File: src/rtl/bcd_serial_addsub_ctrl.sv
// Digit-serial BCD add/subtract sequencer: one shared complement stage and digit adder, LSD first.
// Optional macro SIGN_MAG_EN adds a FIX pass that turns a negative difference into sign-magnitude.
module bcd_serial_addsub_ctrl #(
  parameter int NDIG = 2
) (
  input  logic              clk,
  input  logic              rst_n,
  input  logic              start,
  input  logic [4*NDIG-1:0] a,
  input  logic [4*NDIG-1:0] b,
  input  logic              m,
  output logic              busy,
  output logic              done,
  output logic [4*NDIG-1:0] result,
  output logic              cout,
  output logic              neg,
  output logic              err
);

  localparam int IDXW = (NDIG > 1) ? $clog2(NDIG) : 1;

`ifdef SIGN_MAG_EN
  typedef enum logic [1:0] {S_IDLE, S_ADD, S_FIX, S_DONE} state_t;
`else
  typedef enum logic [1:0] {S_IDLE, S_ADD, S_DONE} state_t;
`endif

  state_t            state_q, state_d;
  logic [4*NDIG-1:0] a_q, a_d, b_q, b_d;
  logic              m_q, m_d;
  logic [IDXW-1:0]   idx_q, idx_d;
  logic              carry_q, carry_d;
  logic              cout_q, cout_d;
  logic              err_q, err_d;
  logic [3:0]        res_q [NDIG];
  logic [3:0]        res_d [NDIG];
`ifdef SIGN_MAG_EN
  logic              neg_q, neg_d;
`endif

  logic [3:0]      a_dig [NDIG];
  logic [3:0]      b_dig [NDIG];
  logic [NDIG-1:0] bad_dig;

  genvar gi;
  generate
    for (gi = 0; gi < NDIG; gi++) begin : g_dig
      assign a_dig[gi]           = a_q[4*gi +: 4];
      assign b_dig[gi]           = b_q[4*gi +: 4];
      assign result[4*gi +: 4]   = res_q[gi];
      assign bad_dig[gi]         = (a[4*gi +: 4] > 4'd9) || (b[4*gi +: 4] > 4'd9);
    end
  endgenerate

  // Shared digit datapath: optional 9's complement of the second operand, then BCD add.
  logic [3:0] op_a, op_b, op_x, sum_dig;
  logic       op_cpl, sum_carry;
  logic [4:0] sum_raw;
  logic       last_dig;

  always_comb begin
    op_a   = a_dig[idx_q];
    op_b   = b_dig[idx_q];
    op_cpl = m_q;
`ifdef SIGN_MAG_EN
    // FIX negates the stored digit: 0 + (9 - r) + carry, carry seeded with 1.
    if (state_q == S_FIX) begin
      op_a   = 4'd0;
      op_b   = res_q[idx_q];
      op_cpl = 1'b1;
    end
`endif
    op_x    = op_cpl ? (4'd9 - op_b) : op_b;
    sum_raw = {1'b0, op_a} + {1'b0, op_x} + {4'd0, carry_q};
    if (sum_raw > 5'd9) begin
      sum_dig   = 4'(sum_raw - 5'd10);
      sum_carry = 1'b1;
    end else begin
      sum_dig   = sum_raw[3:0];
      sum_carry = 1'b0;
    end
    last_dig = (idx_q == IDXW'(NDIG - 1));
  end

  always_comb begin
    state_d = state_q;
    a_d     = a_q;
    b_d     = b_q;
    m_d     = m_q;
    idx_d   = idx_q;
    carry_d = carry_q;
    cout_d  = cout_q;
    err_d   = err_q;
    res_d   = res_q;
`ifdef SIGN_MAG_EN
    neg_d   = neg_q;
`endif
    case (state_q)
      S_IDLE: begin
        if (start) begin
          a_d     = a;
          b_d     = b;
          m_d     = m;
          err_d   = 1'b0;
          idx_d   = '0;
          carry_d = m;
`ifdef SIGN_MAG_EN
          neg_d   = 1'b0;
`endif
          if (|bad_dig) begin
            err_d  = 1'b1;
            cout_d = 1'b0;
            for (int i = 0; i < NDIG; i++) res_d[i] = 4'd0;
            state_d = S_DONE;
          end else begin
            state_d = S_ADD;
          end
        end
      end
      S_ADD: begin
        res_d[idx_q] = sum_dig;
        carry_d      = sum_carry;
        idx_d        = idx_q + IDXW'(1);
        if (last_dig) begin
          cout_d  = sum_carry;
          idx_d   = '0;
          state_d = S_DONE;
`ifdef SIGN_MAG_EN
          if (m_q && !sum_carry) begin
            carry_d = 1'b1;
            state_d = S_FIX;
          end
`endif
        end
      end
`ifdef SIGN_MAG_EN
      S_FIX: begin
        res_d[idx_q] = sum_dig;
        carry_d      = sum_carry;
        idx_d        = idx_q + IDXW'(1);
        if (last_dig) begin
          idx_d   = '0;
          neg_d   = 1'b1;
          state_d = S_DONE;
        end
      end
`endif
      S_DONE:  state_d = S_IDLE;
      default: state_d = S_IDLE;
    endcase
  end

  always_ff @(posedge clk) begin
    if (!rst_n) begin
      state_q <= S_IDLE;
      a_q     <= '0;
      b_q     <= '0;
      m_q     <= 1'b0;
      idx_q   <= '0;
      carry_q <= 1'b0;
      cout_q  <= 1'b0;
      err_q   <= 1'b0;
      for (int i = 0; i < NDIG; i++) res_q[i] <= 4'd0;
`ifdef SIGN_MAG_EN
      neg_q   <= 1'b0;
`endif
    end else begin
      state_q <= state_d;
      a_q     <= a_d;
      b_q     <= b_d;
      m_q     <= m_d;
      idx_q   <= idx_d;
      carry_q <= carry_d;
      cout_q  <= cout_d;
      err_q   <= err_d;
      res_q   <= res_d;
`ifdef SIGN_MAG_EN
      neg_q   <= neg_d;
`endif
    end
  end

`ifdef SIGN_MAG_EN
  assign busy = (state_q == S_ADD) || (state_q == S_FIX);
  assign neg  = neg_q;
`else
  assign busy = (state_q == S_ADD);
  assign neg  = 1'b0;
`endif
  assign done = (state_q == S_DONE);
  assign cout = cout_q;
  assign err  = err_q;

endmodule

File: config.mk
export PLATFORM = ihp-sg13g2
export DESIGN_NAME = bcd_serial_addsub_ctrl
export DESIGN_NICKNAME = d
export VERILOG_FILES = /design/src/rtl/bcd_serial_addsub_ctrl.sv
export SDC_FILE = /design/constraint.sdc
export NUM_CORES = 1
export LEC_CHECK = 0
export BUFFER_PORTS_ARGS = -buffer_cell sg13g2_buf_2
export CORE_MARGIN = 18
export CORE_UTILIZATION = 35
export CTS_CLUSTER_SIZE = 6
export DETAILED_ROUTE_END_ITERATION = 8
export HOLD_SLACK_MARGIN = 0.08
export PLACE_DENSITY_LB_ADDON = 0.1
export SLEW_MARGIN = 15
export SYNTH_ARGS = -nofsm -noshare
export SYNTH_HDL_FRONTEND = slang
export SYNTH_SLANG_ARGS = --single-unit
File: constraint.sdc
create_clock -name clk -period 1.6 [get_ports clk]
set_input_delay 0.08 -clock clk [delete_from_list [all_inputs] [get_ports clk]]
set_output_delay 0.08 -clock clk [all_outputs]
set_load 0.01 [all_outputs]
; After elaboration in Yosys (flattened, before gate mapping)
; Cells that the tools add are included.
; Widths: inputs -> output; s select.
[totals]
in_bits = 20
wordCells = 68
out_inout_bits = 13
ff_bits = 31
[classes]
eq_ne = 5
mux = 29
n_reduce_logical = 11
magnitude_cmp = 7
n_bitwise = 1
add_sub_neg = 5
[op_table]
columns = op, n
row1 = $mux 4, 9
row2 = $gt 4x4->1 const B, 4
row3 = $mux 8, 2
row4 = $pmux 8 s2, 1
row5 = $bwmux 8, 1
row6 = $mux 1, 8
row7 = $mux 2, 3
row8 = $pmux 1 s2, 3
row9 = $reduce_and 2->1, 3
row10 = $add 4x4->5, 1
row11 = $add 5x1->5, 1
row12 = $gt 5x4->1 const B, 1
row13 = $demux 4 s1, 1
row14 = $ne 2x2->1 const B, 2
row15 = $pmux 2 s2, 1
row16 = $reduce_and 4->1, 1
row17 = $sub 4x4->4 const A, 1
row18 = $sub 4x4->4 const B, 1
row19 = $reduce_and 3->1, 1
row20 = $eq 2x1->1 const B, 1
row21 = $eq 2x2->1 const B, 1
row22 = $ge 2x2->1 const B, 1
row23 = $logic_not 2->1, 1
row24 = $logic_or 1x1->1, 2
row25 = 7 further kinds, 7

; Longest topological paths before layout
; Gate-level depths: netlist of run 1.
[depth]
word_depth = 12
mapped_depth = 10
ltp_nobuf = 8

; Least setup slack after synthesis of run 1
; No wires, ideal clock.
[synth_timing]
path_type = register -> register
from = reg m_q
to = reg res_q (netlist bit result[5])
n_path_buf = 1
arrival_ps = 1331
period_less_slack_ps = 1460
setup_slack_ps = 140
t_required_ps = 1471
path_stages_with_launch = 10
cell_sequence = dfrbpq_1 buf_8 xnor2_1 a21oi_1 nor3_2 mux2_2 nand4_1 a21o_1 mux2_1 o21ai_1
[synth_between]
elab_chain_cells = 7
elab_cells_between_ends = 8
cone_classes = add/sub (3) / order compare (1) / mux (4)
[synth_lines]
columns = item, line_no
row1 = from (decl), 30  ; logic m_q, m_d;
row2 = from (signal assigned), 171  ; m_q <= m_d;
row3 = $mux 4 *, 73  ; op_x = op_cpl ? (4'd9 - op_b) : op_b;
row4 = $add 4x4->5 *, 74  ; sum_raw = {1'b0, op_a} + {1'b0, op_x} + {4'd0, carry_q};
row5 = $add 5x1->5 *, 74
row6 = $sub 4x4->4 or $gt 5x4->1 (tied branches), "76, 75"
row7 = $mux 4 *, 75  ; if (sum_raw > 5'd9) begin
row8 = $bwmux 8 *, 121  ; res_d[idx_q] = sum_dig;
row9 = $pmux 8 s2 *, 98  ; case (state_q)
row10 = to (signal assigned), 176  ; res_q <= res_d;
row11 = to (decl), 35  ; logic [3:0] res_q [NDIG];
; Every way passes the cells marked *; elsewhere a longest branch is shown, timed or not.
; A chain may end at the register's enable or synchronous reset.

; Final worst setup path of run 1
[layout_timing]
from = reg idx_q
to = reg res_q (netlist bit result[5])
[layout_between]
elab_chain_cells = 12
elab_cells_between_ends = 21
cone_classes = add/sub (4) / order compare (3) / mux (12) / bitwise (1) / reduce/logical (1)
[layout_lines]
columns = item, line_no
row1 = from (decl), 31  ; logic [IDXW-1:0] idx_q, idx_d;
row2 = from (signal assigned), 172  ; idx_q <= idx_d;
row3 = $not 1->2 (implied by the code) *, "62, 63, 121"
row4 = $mux 4 (implied by the code) (3 in a row), 63  ; op_b = b_dig[idx_q];
row5 = $sub 4x4->4, 73
row6 = $mux 4, 73
row7 = $add 4x4->5, 74
row8 = $add 5x1->5, 74
row9 = $sub 4x4->4 or $gt 5x4->1 (tied branches), "76, 75"
row10 = $mux 4, 75
row11 = $bwmux 8 *, 121
row12 = $pmux 8 s2 *, 98
; Every way passes the cells marked *; elsewhere a longest branch is shown, timed or not. The select of a mux whose other input is x is not followed.

==> impl_metrics.py, run 1 <==
metrics = {
    "status": {
        "status": "complete, no violations",
    },
    "synthesis": {
        "synth_area_leader_cell": "dfrbpq_1",
        "synth_cell_types": 31,
        "synth_mux_area_share_pct": 5.84,
        "yosys.area_share.simple_pct": 27.2,
        "ys_warn_count": 1,
        "netlist_instances": 266,
        "yosysTopAreaCellShare_pct": 40.4,
        "synth_compound_area_share_pct": 17.0,
        "netlist_area_um2": 3760,
        "avgSynthCellArea_um2": 14.1,
        "synth-xor-area-share_pct": 4.25,
        "synth_seq_cells": 31,
        "synthFlopType": "dfrbpq_1",
        "synth_area_leaders": "dfrbpq_1, nand2_1, a21oi_1, o21ai_1, mux2_1",
        "synth_comb_area_leader": "simple AND/OR/NAND/NOR gates",
        "yosysSeqAreaShare_pct": 40.4,
    },
    "critical_path": {
        "cp_max_fo": 5,
        "worst_ep_required_time_ns": 1.69,
        "worstSetupEndpointType": "register",
        "crit_path_start_kind": "register",
        "path_class": "reg2reg",
        "worstPathArrival_ns": 1.59,
    },
    "cts": {
        "cts_sinks": 31,
        "cts_htree_levels": 3,
        "clk_latency_ns": 0.22,
        "clockRootBuffer": "buf_4",
        "numCtsBuffers": 9,
        "cts.path.max_buffers": 2,
        "cts_tree": "built",
        "cts.reportedPaths.clkPinSlew_ns": 0.04,
    },
    "sta": {
        "drv_slew": 0,
        "fmax_ghz": 0.666,
        "hold_viol_final": 0,
        "final-setup-viol-count": 0,
        "skew_ns": 0.00588,
        "worstMarginPinSlew_ns": 0.287,
        "fin_crit_ns": 1.50,
        "timing.final.crit_share_pct": 93.9,
        "rsz0062_at_grt": "yes",
        "slew_headroom_pct": 88.6,
        "drv_fanout": 0,
    },
    "layout": {
        "drive_above_1_share_pct": 15.5,
        "fillCellCount": 643,
        "area_growth_pct": 30.1,
        "final_util_pct": 46.4,
        "diodes": 0,
        "finalNetCount": 395,
    },
    "global_route": {
        "grt_use_metal3_pct": 9.02,
        "globalRoute.totalOverflow": 0,
        "antenna_found_initial": 0,
        "grt_max_degree": 9,
        "grt_pass1_wl_um": 12700,
        "globalRoutemetal2Util_pct": 14.9,
        "grt_busiest_layer": "Metal2",
        "gr-usage-metal4_pct": 0,
        "gr-usage-all-layers_pct": 5.79,
        "grt_pass1_vias": 2131,
    },
    "floorplan": {
        "die_y_um": 140,
        "fp.dieW_um": 140,
        "core_um2": 10500,
        "ios": 33,
        "core.rowCount": 27,
        "n_tap_cell": 0,
        "die_area_um2": 19500,
        "start_util_pct": 35.7,
    },
    "route": {
        "wirelength_um": 7680,
        "vias_per_cell": 5.40,
        "vias": 2021,
        "drtPass1Iterations": 4,
        "avgRoutedWirePerCell_um": 20.5,
        "drc": 0,
        "drt-initial-drc-count": 132,
        "ant_nets": 0,
    },
    "power_and_ir_drop": {
        "total_power_uw": 1830,
        "ir_drop_mv": 13.1,
        "p_per_area_nw_per_um2": 375,
        "p_leak_uw": 0.376,
    },
    "placed_design": {
        "gp_congestion": 0.509,
        "dp_hpwl_um": 6030,
        "portBuffers": 31,
    },
    "hold_path": {
        "min_path_type": "reg2reg",
    },
    "job": {
        "maxCapViolCount": 0,
    },
}
-- cell usage in the layout (no fill, tap or decap), types with 4 or more instances in the layout --
cell type      instances
o21ai_1               23
dlygate4sd3_1         20
nand3_1                7
nand2_1               54
a22oi_1                4
xnor2_1                8
buf_2                 36
tiehi                 31
nand2b_1               8
nand4_1                5
buf_4                 10
nor3_1                 4
a21oi_1               27
dfrbpq_1              28
nand3b_1               4
a21o_1                 6
or2_1                  5
buf_1                 23
nor2_1                15
mux2_1                10
and2_1                 8
inv_1                 10
a221oi_1               4
-- sequential cells by signal, indices dropped and copies added, names as in the netlist --
| signal | flops |
|---|---|
| cout | 1 |
| state_q | 2 |
| m_q | 1 |
| err | 1 |
| carry_q | 1 |
| result | 8 |
| a_q | 8 |
| idx_q | 1 |
| b_q | 8 |
-- through the flow --
stage	setup slack (ns)	hold WS (ns)	std cells	TNS [ns]	instance area, um^2
after floorplan	0.140	0.151	296	0	3980
after global placement	0.0518	0.261	339	0	4330
after detailed placement	0.00592	0.265	339	0	4330
after CTS	0.00381	0.287	370	0	4820
after global routing	-0.0693	0.302	374	-0.176	4890
final	0.0975	0.285	374	0	4890
-- Yosys cell counts, types with 3 or more instances --
cell	instances
o21ai_1	23
xnor2_1	8
or2_1	5
buf_1	9
nor3_1	5
nor2b_1	4
inv_1	10
a221oi_1	4
nand2b_1	8
nand4_1	5
nand3_1	7
and2_1	8
nor2_1	15
dfrbpq_1	31
nand2_1	54
xor2_1	3
nand3b_1	4
a22oi_1	4
and3_1	3
mux2_1	11
a21oi_1	28
buf_2	3
a21o_1	6
-- final cells by class --
cell class / count / area (um^2) / share of cell area (%)
clock inverters: 1 / 5.44 / 0.111
inverters: 10 / 56.2 / 1.15
flip-flops and latches: 31 / 1520 / 31.2
repair buffers: 82 / 882 / 18.0
clock buffers: 9 / 131 / 2.67
tie cells: 32 / 232 / 4.75
multi-input cells: 209 / 2060 / 42.1
-- metal layers --
metal,routed length [um],up-vias
Metal5,0,-
Metal4,71,0
Metal3,3390,18
Metal2,4220,888
Metal1,-,1115
-- cells by family after synthesis --
logic type	Yosys count
other	2
and+or+nand+nor	121
muxes	12
DFF	31
AOI/OAI and AO/OA	65
buffers and inverters	24
xor gates and xnor gates	11
-- power breakdown --
group          switching (uW)  internal, uW
combinational             157           158
clock                     193           207
sequential               25.0          1090
total                     374          1460
-- worst max-delay path, stage by stage, from the launching register on --
cell      delay [ns]
dfrbpq_2        0.21
buf_2           0.09
mux2_1          0.19
inv_1           0.06
buf_1           0.10
a22oi_1         0.15
nand4_1         0.16
a21o_1          0.17
mux2_1          0.14
o21ai_1         0.09
-- worst paths after layout --
path                  start   endpoint  slack, ns  depth (start not counted)
setup / recovery      idx_q  result[5]        0.1                          9
setup reg to reg      idx_q  result[5]        0.1                          9
hold reg to reg   result[3]  result[3]       0.28                          2
hold / removal    result[3]  result[3]       0.28                          2
-- repair_timing --
item,4_1_cts,5_1_grt
pin swaps,3,8
hold endpoints to repair,20,0
hold buffers,20,0
endpoints found under the setup margin,2,7
setup buffers,1,4
gates resized for setup,0,13
Power figures use the tool's default switching activity.
==> run 2, diff against run 1 <==
- PLACE_DENSITY: not set -> 0.52
- PLACE_DENSITY_LB_ADDON: 0.1 -> not set
- RECOVER_POWER: not set -> 100
==> run 2 against run 1 <==
Compared with the run above: critical path depth is 1 lower; clock skew is 0.0011 ns lower; routed wire length is 0.77% higher; global-route usage hardly changed; via count is 1.7% higher; setup slack worse by 0.0013 ns; combinational power hardly changed; die area stayed put; first-iteration DRC count is 17% lower; clock power hardly changed; hold slack hardly changed; highest routed layer is now Metal5.
==> impl_metrics.py, run 2 (synthesis results as in run 1) <==
metrics = {
    "critical_path": {
        "reg2reg_from": "b_q[6]",
        "cp_max_fo": 8,
        "worstSetupEndpointType": "register",
        "worst_ep_required_time_ns": 1.69,
        "worstReg2RegEnd": "result[5]",
        "path_class": "reg2reg",
        "worstPathArrival_ns": 1.59,
        "worstRegToRegCells": 8,
        "crit_path_start_kind": "register",
        "reg2reg_slack_ns": 0.1,
    },
    "route": {
        "drt-metal2-wl_um": 4090,
        "drc": 0,
        "ant_nets": 0,
        "wl_metal4_um": 212,
        "avgRoutedWirePerCell_um": 20.7,
        "drtPass1Iterations": 4,
        "vias": 2056,
        "wirelength_um": 7740,
        "drt-initial-drc-count": 110,
        "vias_per_cell": 5.50,
        "dr_wl_metal3_um": 3430,
    },
    "floorplan": {
        "n_tap_cell": 0,
        "die_area_um2": 19500,
        "die_y_um": 140,
        "fp.dieW_um": 140,
        "core.rowCount": 27,
        "start_util_pct": 35.7,
        "ios": 33,
        "core_um2": 10500,
    },
    "cts": {
        "cts.path.max_buffers": 2,
        "clk_latency_ns": 0.22,
        "clockRootBuffer": "buf_4",
        "numCtsBuffers": 9,
        "cts_sinks": 31,
        "cts.reportedPaths.clkPinSlew_ns": 0.04,
        "cts_htree_levels": 3,
        "cts_tree": "built",
    },
    "placed_design": {
        "dp_hpwl_um": 6060,
        "pre_cts_ws_ns": 0.000801,
        "portBuffers": 31,
        "gp_congestion": 0.532,
        "place_area_um2": 4350,
    },
    "hold_path": {
        "min-delay-start": "result[1]",
        "hold-path-cell-count": 2,
        "whs_endpoint": "result[1]",
        "min_path_type": "reg2reg",
    },
    "layout": {
        "diodes": 0,
        "final_area_um2": 4890,
        "layout_commonest_cell": "nand2_1",
        "final_cell_mix": "nand2_1, buf_1, tiehi",
        "finalNetCount": 395,
        "drive_above_1_share_pct": 12.0,
        "area_growth_pct": 29.9,
    },
    "sta": {
        "final-setup-viol-count": 0,
        "drv_slew": 0,
        "worstMarginPinSlew_ns": 0.243,
        "rsz0062_at_grt": "yes",
        "drv_fanout": 0,
        "timing.final.crit_share_pct": 94.0,
        "hold_viol_final": 0,
        "fmax_ghz": 0.665,
        "skew_ns": 0.00478,
        "slew_headroom_pct": 90.3,
        "worst_slack_ns": 0.0961,
        "fin_crit_ns": 1.50,
    },
    "power_and_ir_drop": {
        "p_comb_share_pct": 17.2,
        "power_switching_uw": 377,
        "switching_share_pct": 20.5,
        "pwr-share-seq_pct": 60.9,
        "ir_drop_mv": 6.67,
        "power.internal_uw": 1460,
        "p_leak_uw": 0.368,
        "p_per_area_nw_per_um2": 376,
        "pwr-share-clk_pct": 21.9,
    },
    "status": {
        "status": "complete, no violations",
    },
    "global_route": {
        "grt_max_degree": 9,
        "grt_pass1_vias": 2118,
        "antenna_found_initial": 0,
        "gr-usage-all-layers_pct": 5.78,
        "globalRoute.totalOverflow": 0,
        "grt_pass1_wl_um": 12500,
    },
    "job": {
        "maxCapViolCount": 0,
    },
}
run 2: changes by cell type in the layout (fill, tap and decap cells not counted):
| cell | before | now |
|---|---|---|
| nand2_1 | 54 | 53 |
| nor2b_2 | 1 | 0 |
| a21oi_2 | 1 | 2 |
| inv_1 | 10 | 11 |
| buf_2 | 36 | 22 |
| inv_2 | 1 | 0 |
| buf_8 | 2 | 3 |
| buf_1 | 23 | 36 |
| nand2_2 | 0 | 1 |
| nor2b_1 | 3 | 4 |
| a21oi_1 | 27 | 26 |
run 2: worst max-delay path, stage by stage, from the launching register on:
cell and delay, ns:
dfrbpq_1 0.28, xor2_1 0.19, mux2_1 0.20, nand4_1 0.05, mux2_2 0.12, nand4_1 0.13
a21o_1 0.17, mux2_1 0.14, o21ai_1 0.09
run 2: per-layer routing:
layer | GRT usage (%) | part of all wire [%]
Metal2 | 14.7 | 53
Metal4 | 0 | 2.7
Metal5 | 0 | 0.026
Metal3 | 9.13 | 44
run 2: how the worst max path moves through the flow:
stage,slack [ns],depth (start not counted),start,endpoint
floorplan,0.14,9,m_q,result[5]
global placement,0.03,8,m_q,result[5]
detailed placement,0.0008,8,m_q,result[5]
CTS,0.002,9,idx_q,result[5]
global route,-0.009,9,m_q,result[6]
finish,0.1,8,b_q[6],result[5]
run 2: what timing repair did:
| action | CTS | global route |
|---|---|---|
| gates resized for setup | 1 | 14 |
| endpoints found under the hold margin | 20 | 0 |
| endpoints found under the setup margin | 1 | 7 |
| hold buffers | 20 | 0 |
| setup buffers | 0 | 4 |
| pin swaps | 2 | 5 |
run 2: cell type report:
cell class / instances / area (um^2)
clock buffer: 9 / 131
clock inverter: 1 / 5.44
fill: 681 / 5650
inverter: 10 / 54.4
multi-input combinational: 209 / 2070
sequential: 31 / 1520
tie: 32 / 232
timing repair buffer: 82 / 873
run 2: metrics by stage:
stage,util (%),hold slack [ns],cells,setup TNS (ns),total power [uW]
6_report,46.4,0.285,374,0,1840
3_3_place_gp,41.3,0.255,340,0,1400
3_5_place_dp,41.3,0.258,340,0,1400
4_1_cts,45.7,0.286,370,0,1840
5_1_grt,46.4,0.304,374,-0.0111,1930
2_1_floorplan,-,0.151,296,0,1310
run 2: power groups by stage:
stage	clock network, uW	logic (uW)	registers, uW
after floorplan	0	196	1120
after global placement	0	269	1130
after detailed placement	0	270	1130
final	401	316	1120
after global routing	458	353	1120
after CTS	422	301	1120
==> run 3, diff against run 2 <==
- REMOVE_ABC_BUFFERS: not set -> 1
==> run 3 against run 2 <==
Compared with the run above: utilization up 0.12 points; routed wire length up 0.75%; global-route usage hardly changed; via count decreased by 1.5%; register-to-register slack about the same; largest cell class unchanged; final cell count rose by 1.3%; critical path type unchanged; critical path depth grew 1.
==> impl_metrics.py, run 3 (synthesis results as in run 1) <==
metrics = {
    "status": {
        "status": "complete, no violations",
    },
    "route": {
        "wirelength_um": 7790,
        "vias_per_cell": 5.34,
        "drtPass1Iterations": 4,
        "dr_wl_metal3_um": 3250,
        "drt-initial-drc-count": 93,
        "avgRoutedWirePerCell_um": 20.6,
        "drc": 0,
        "ant_nets": 0,
        "wl_metal4_um": 60,
        "drt-metal2-wl_um": 4480,
        "vias": 2025,
    },
    "job": {
        "maxCapViolCount": 0,
    },
    "sta": {
        "timing.final.crit_share_pct": 93.8,
        "slew_headroom_pct": 89.4,
        "fmax_ghz": 0.666,
        "fin_crit_ns": 1.50,
        "worst_slack_ns": 0.0989,
        "drv_fanout": 0,
        "skew_ns": 0.0132,
        "hold_viol_final": 0,
        "final-setup-viol-count": 0,
        "worstMarginPinSlew_ns": 0.265,
        "rsz0062_at_grt": "yes",
        "drv_slew": 0,
    },
    "cts": {
        "cts.path.max_buffers": 2,
        "numCtsBuffers": 9,
        "cts_sinks": 31,
        "cts_htree_levels": 3,
        "clk_latency_ns": 0.23,
        "cts_tree": "built",
        "cts.reportedPaths.clkPinSlew_ns": 0.04,
        "clockRootBuffer": "buf_4",
    },
    "global_route": {
        "grt_pass1_vias": 2135,
        "grt_max_degree": 9,
        "globalRoute.totalOverflow": 0,
        "grt_pass1_wl_um": 12500,
        "gr-usage-all-layers_pct": 5.77,
        "antenna_found_initial": 0,
    },
    "critical_path": {
        "cp.buffers_inverters": 1,
        "cp_cell_sequence": "xnor2_1, o21ai_1, nor3_2, buf_1, mux2_1, nand4_1, a21o_1, mux2_1, o21ai_1",
        "crit_path_start_kind": "register",
        "worstSetupEndpointType": "register",
        "cp_top_family": "compound AO/OA/AOI/OAI gates",
        "cp_max_fo": 5,
        "critical-path-slowest-cell": "dfrbpq_2",
        "worstPathArrival_ns": 1.59,
        "worstRegToRegCells": 9,
        "worst_ep_required_time_ns": 1.69,
        "worstReg2RegEnd": "result[1]",
        "worstSetupEndpoint": "result[1]",
        "path_class": "reg2reg",
        "reg2reg_from": "m_q",
        "max_stage_delay_ns": 0.21,
        "startpoint": "m_q",
        "reg2reg_slack_ns": 0.1,
        "worstSetupPathDepth": 9,
    },
    "layout": {
        "area_growth_pct": 30.2,
        "drive_above_1_share_pct": 11.3,
        "layout_commonest_cell": "nand2_1",
        "diodes": 0,
        "finalNetCount": 400,
        "final-instance-count-excl-fill": 379,
        "final_cell_mix": "nand2_1, buf_1, tiehi",
        "final_util_pct": 46.5,
    },
    "floorplan": {
        "core.rowCount": 27,
        "n_tap_cell": 0,
        "die_area_um2": 19500,
        "ios": 33,
        "start_util_pct": 35.7,
        "die_y_um": 140,
        "core_um2": 10500,
        "fp.dieW_um": 140,
    },
    "power_and_ir_drop": {
        "ir_drop_mv": 2.33,
        "p_leak_uw": 0.371,
        "p_per_area_nw_per_um2": 374,
    },
    "placed_design": {
        "portBuffers": 31,
        "dp_cells": 343,
        "pre_cts_ws_ns": 0.0239,
        "gp_congestion": 0.488,
        "dp_hpwl_um": 6030,
    },
    "hold_path": {
        "min_path_type": "reg2reg",
    },
}
run 3: worst min path at each step:
stage          startpoint        end  slack, ns  depth (start not counted)
2_1_floorplan       start        err       0.15                          1
3_3_place_gp         b[0]     b_q[0]       0.25                          3
3_5_place_dp         a[4]     a_q[4]       0.25                          3
4_1_cts              cout       cout       0.29                          2
5_1_grt         result[1]  result[1]       0.31                          2
6_report             cout       cout       0.29                          2
run 3: timing repair:
action / 4_1_cts / 5_1_grt
setup buffers: 0 / 5
hold buffers: 21 / 0
hold endpoints to repair: 21 / 0
resized for setup: 0 / 13
endpoints found under the setup margin: 0 / 7
run 3: layer usage:
layer	vias up	global-route usage, %	part of all wire [%]
Metal1	1124	-	-
Metal2	876	15.6	58
Metal3	25	8.44	42
Metal4	0	0	0.77
Metal5	-	0	0
run 3: cell type report:
cell class / count / area (um^2)
Timing Repair Buffer: 87 / 882
Multi-Input combinational cell: 209 / 2070
Fill cell: 662 / 5630
Clock buffer: 9 / 131
Sequential cell: 31 / 1530
Inverter: 10 / 54.4
Clock inverter: 1 / 5.44
Tie cell: 32 / 232
run 3: report_power, final:
| group | internal [uW] | total [uW] | switching [uW] |
|---|---|---|---|
| Combinational | 155 | 313 | 158 |
| Sequential | 1090 | 1120 | 25.7 |
| Clock | 207 | 401 | 194 |
| Total | 1460 | 1830 | 378 |
run 3: metrics by stage:
step	total power, uW	hold WS, ns	setup TNS [ns]	cell area [um^2]
final	1830	0.287	0	4900
after global routing	1930	0.308	-0.0362	4900
after CTS	1840	0.287	0	4840
after detailed placement	1400	0.255	0	4370
after global placement	1400	0.253	0	4370
after floorplan	1300	0.151	-0.0288	3850
run 3: worst min-delay path: stages (launching register included):
cell and delay (ns):
dfrbpq_1 0.18, nand2_1 0.04, o21ai_1 0.04
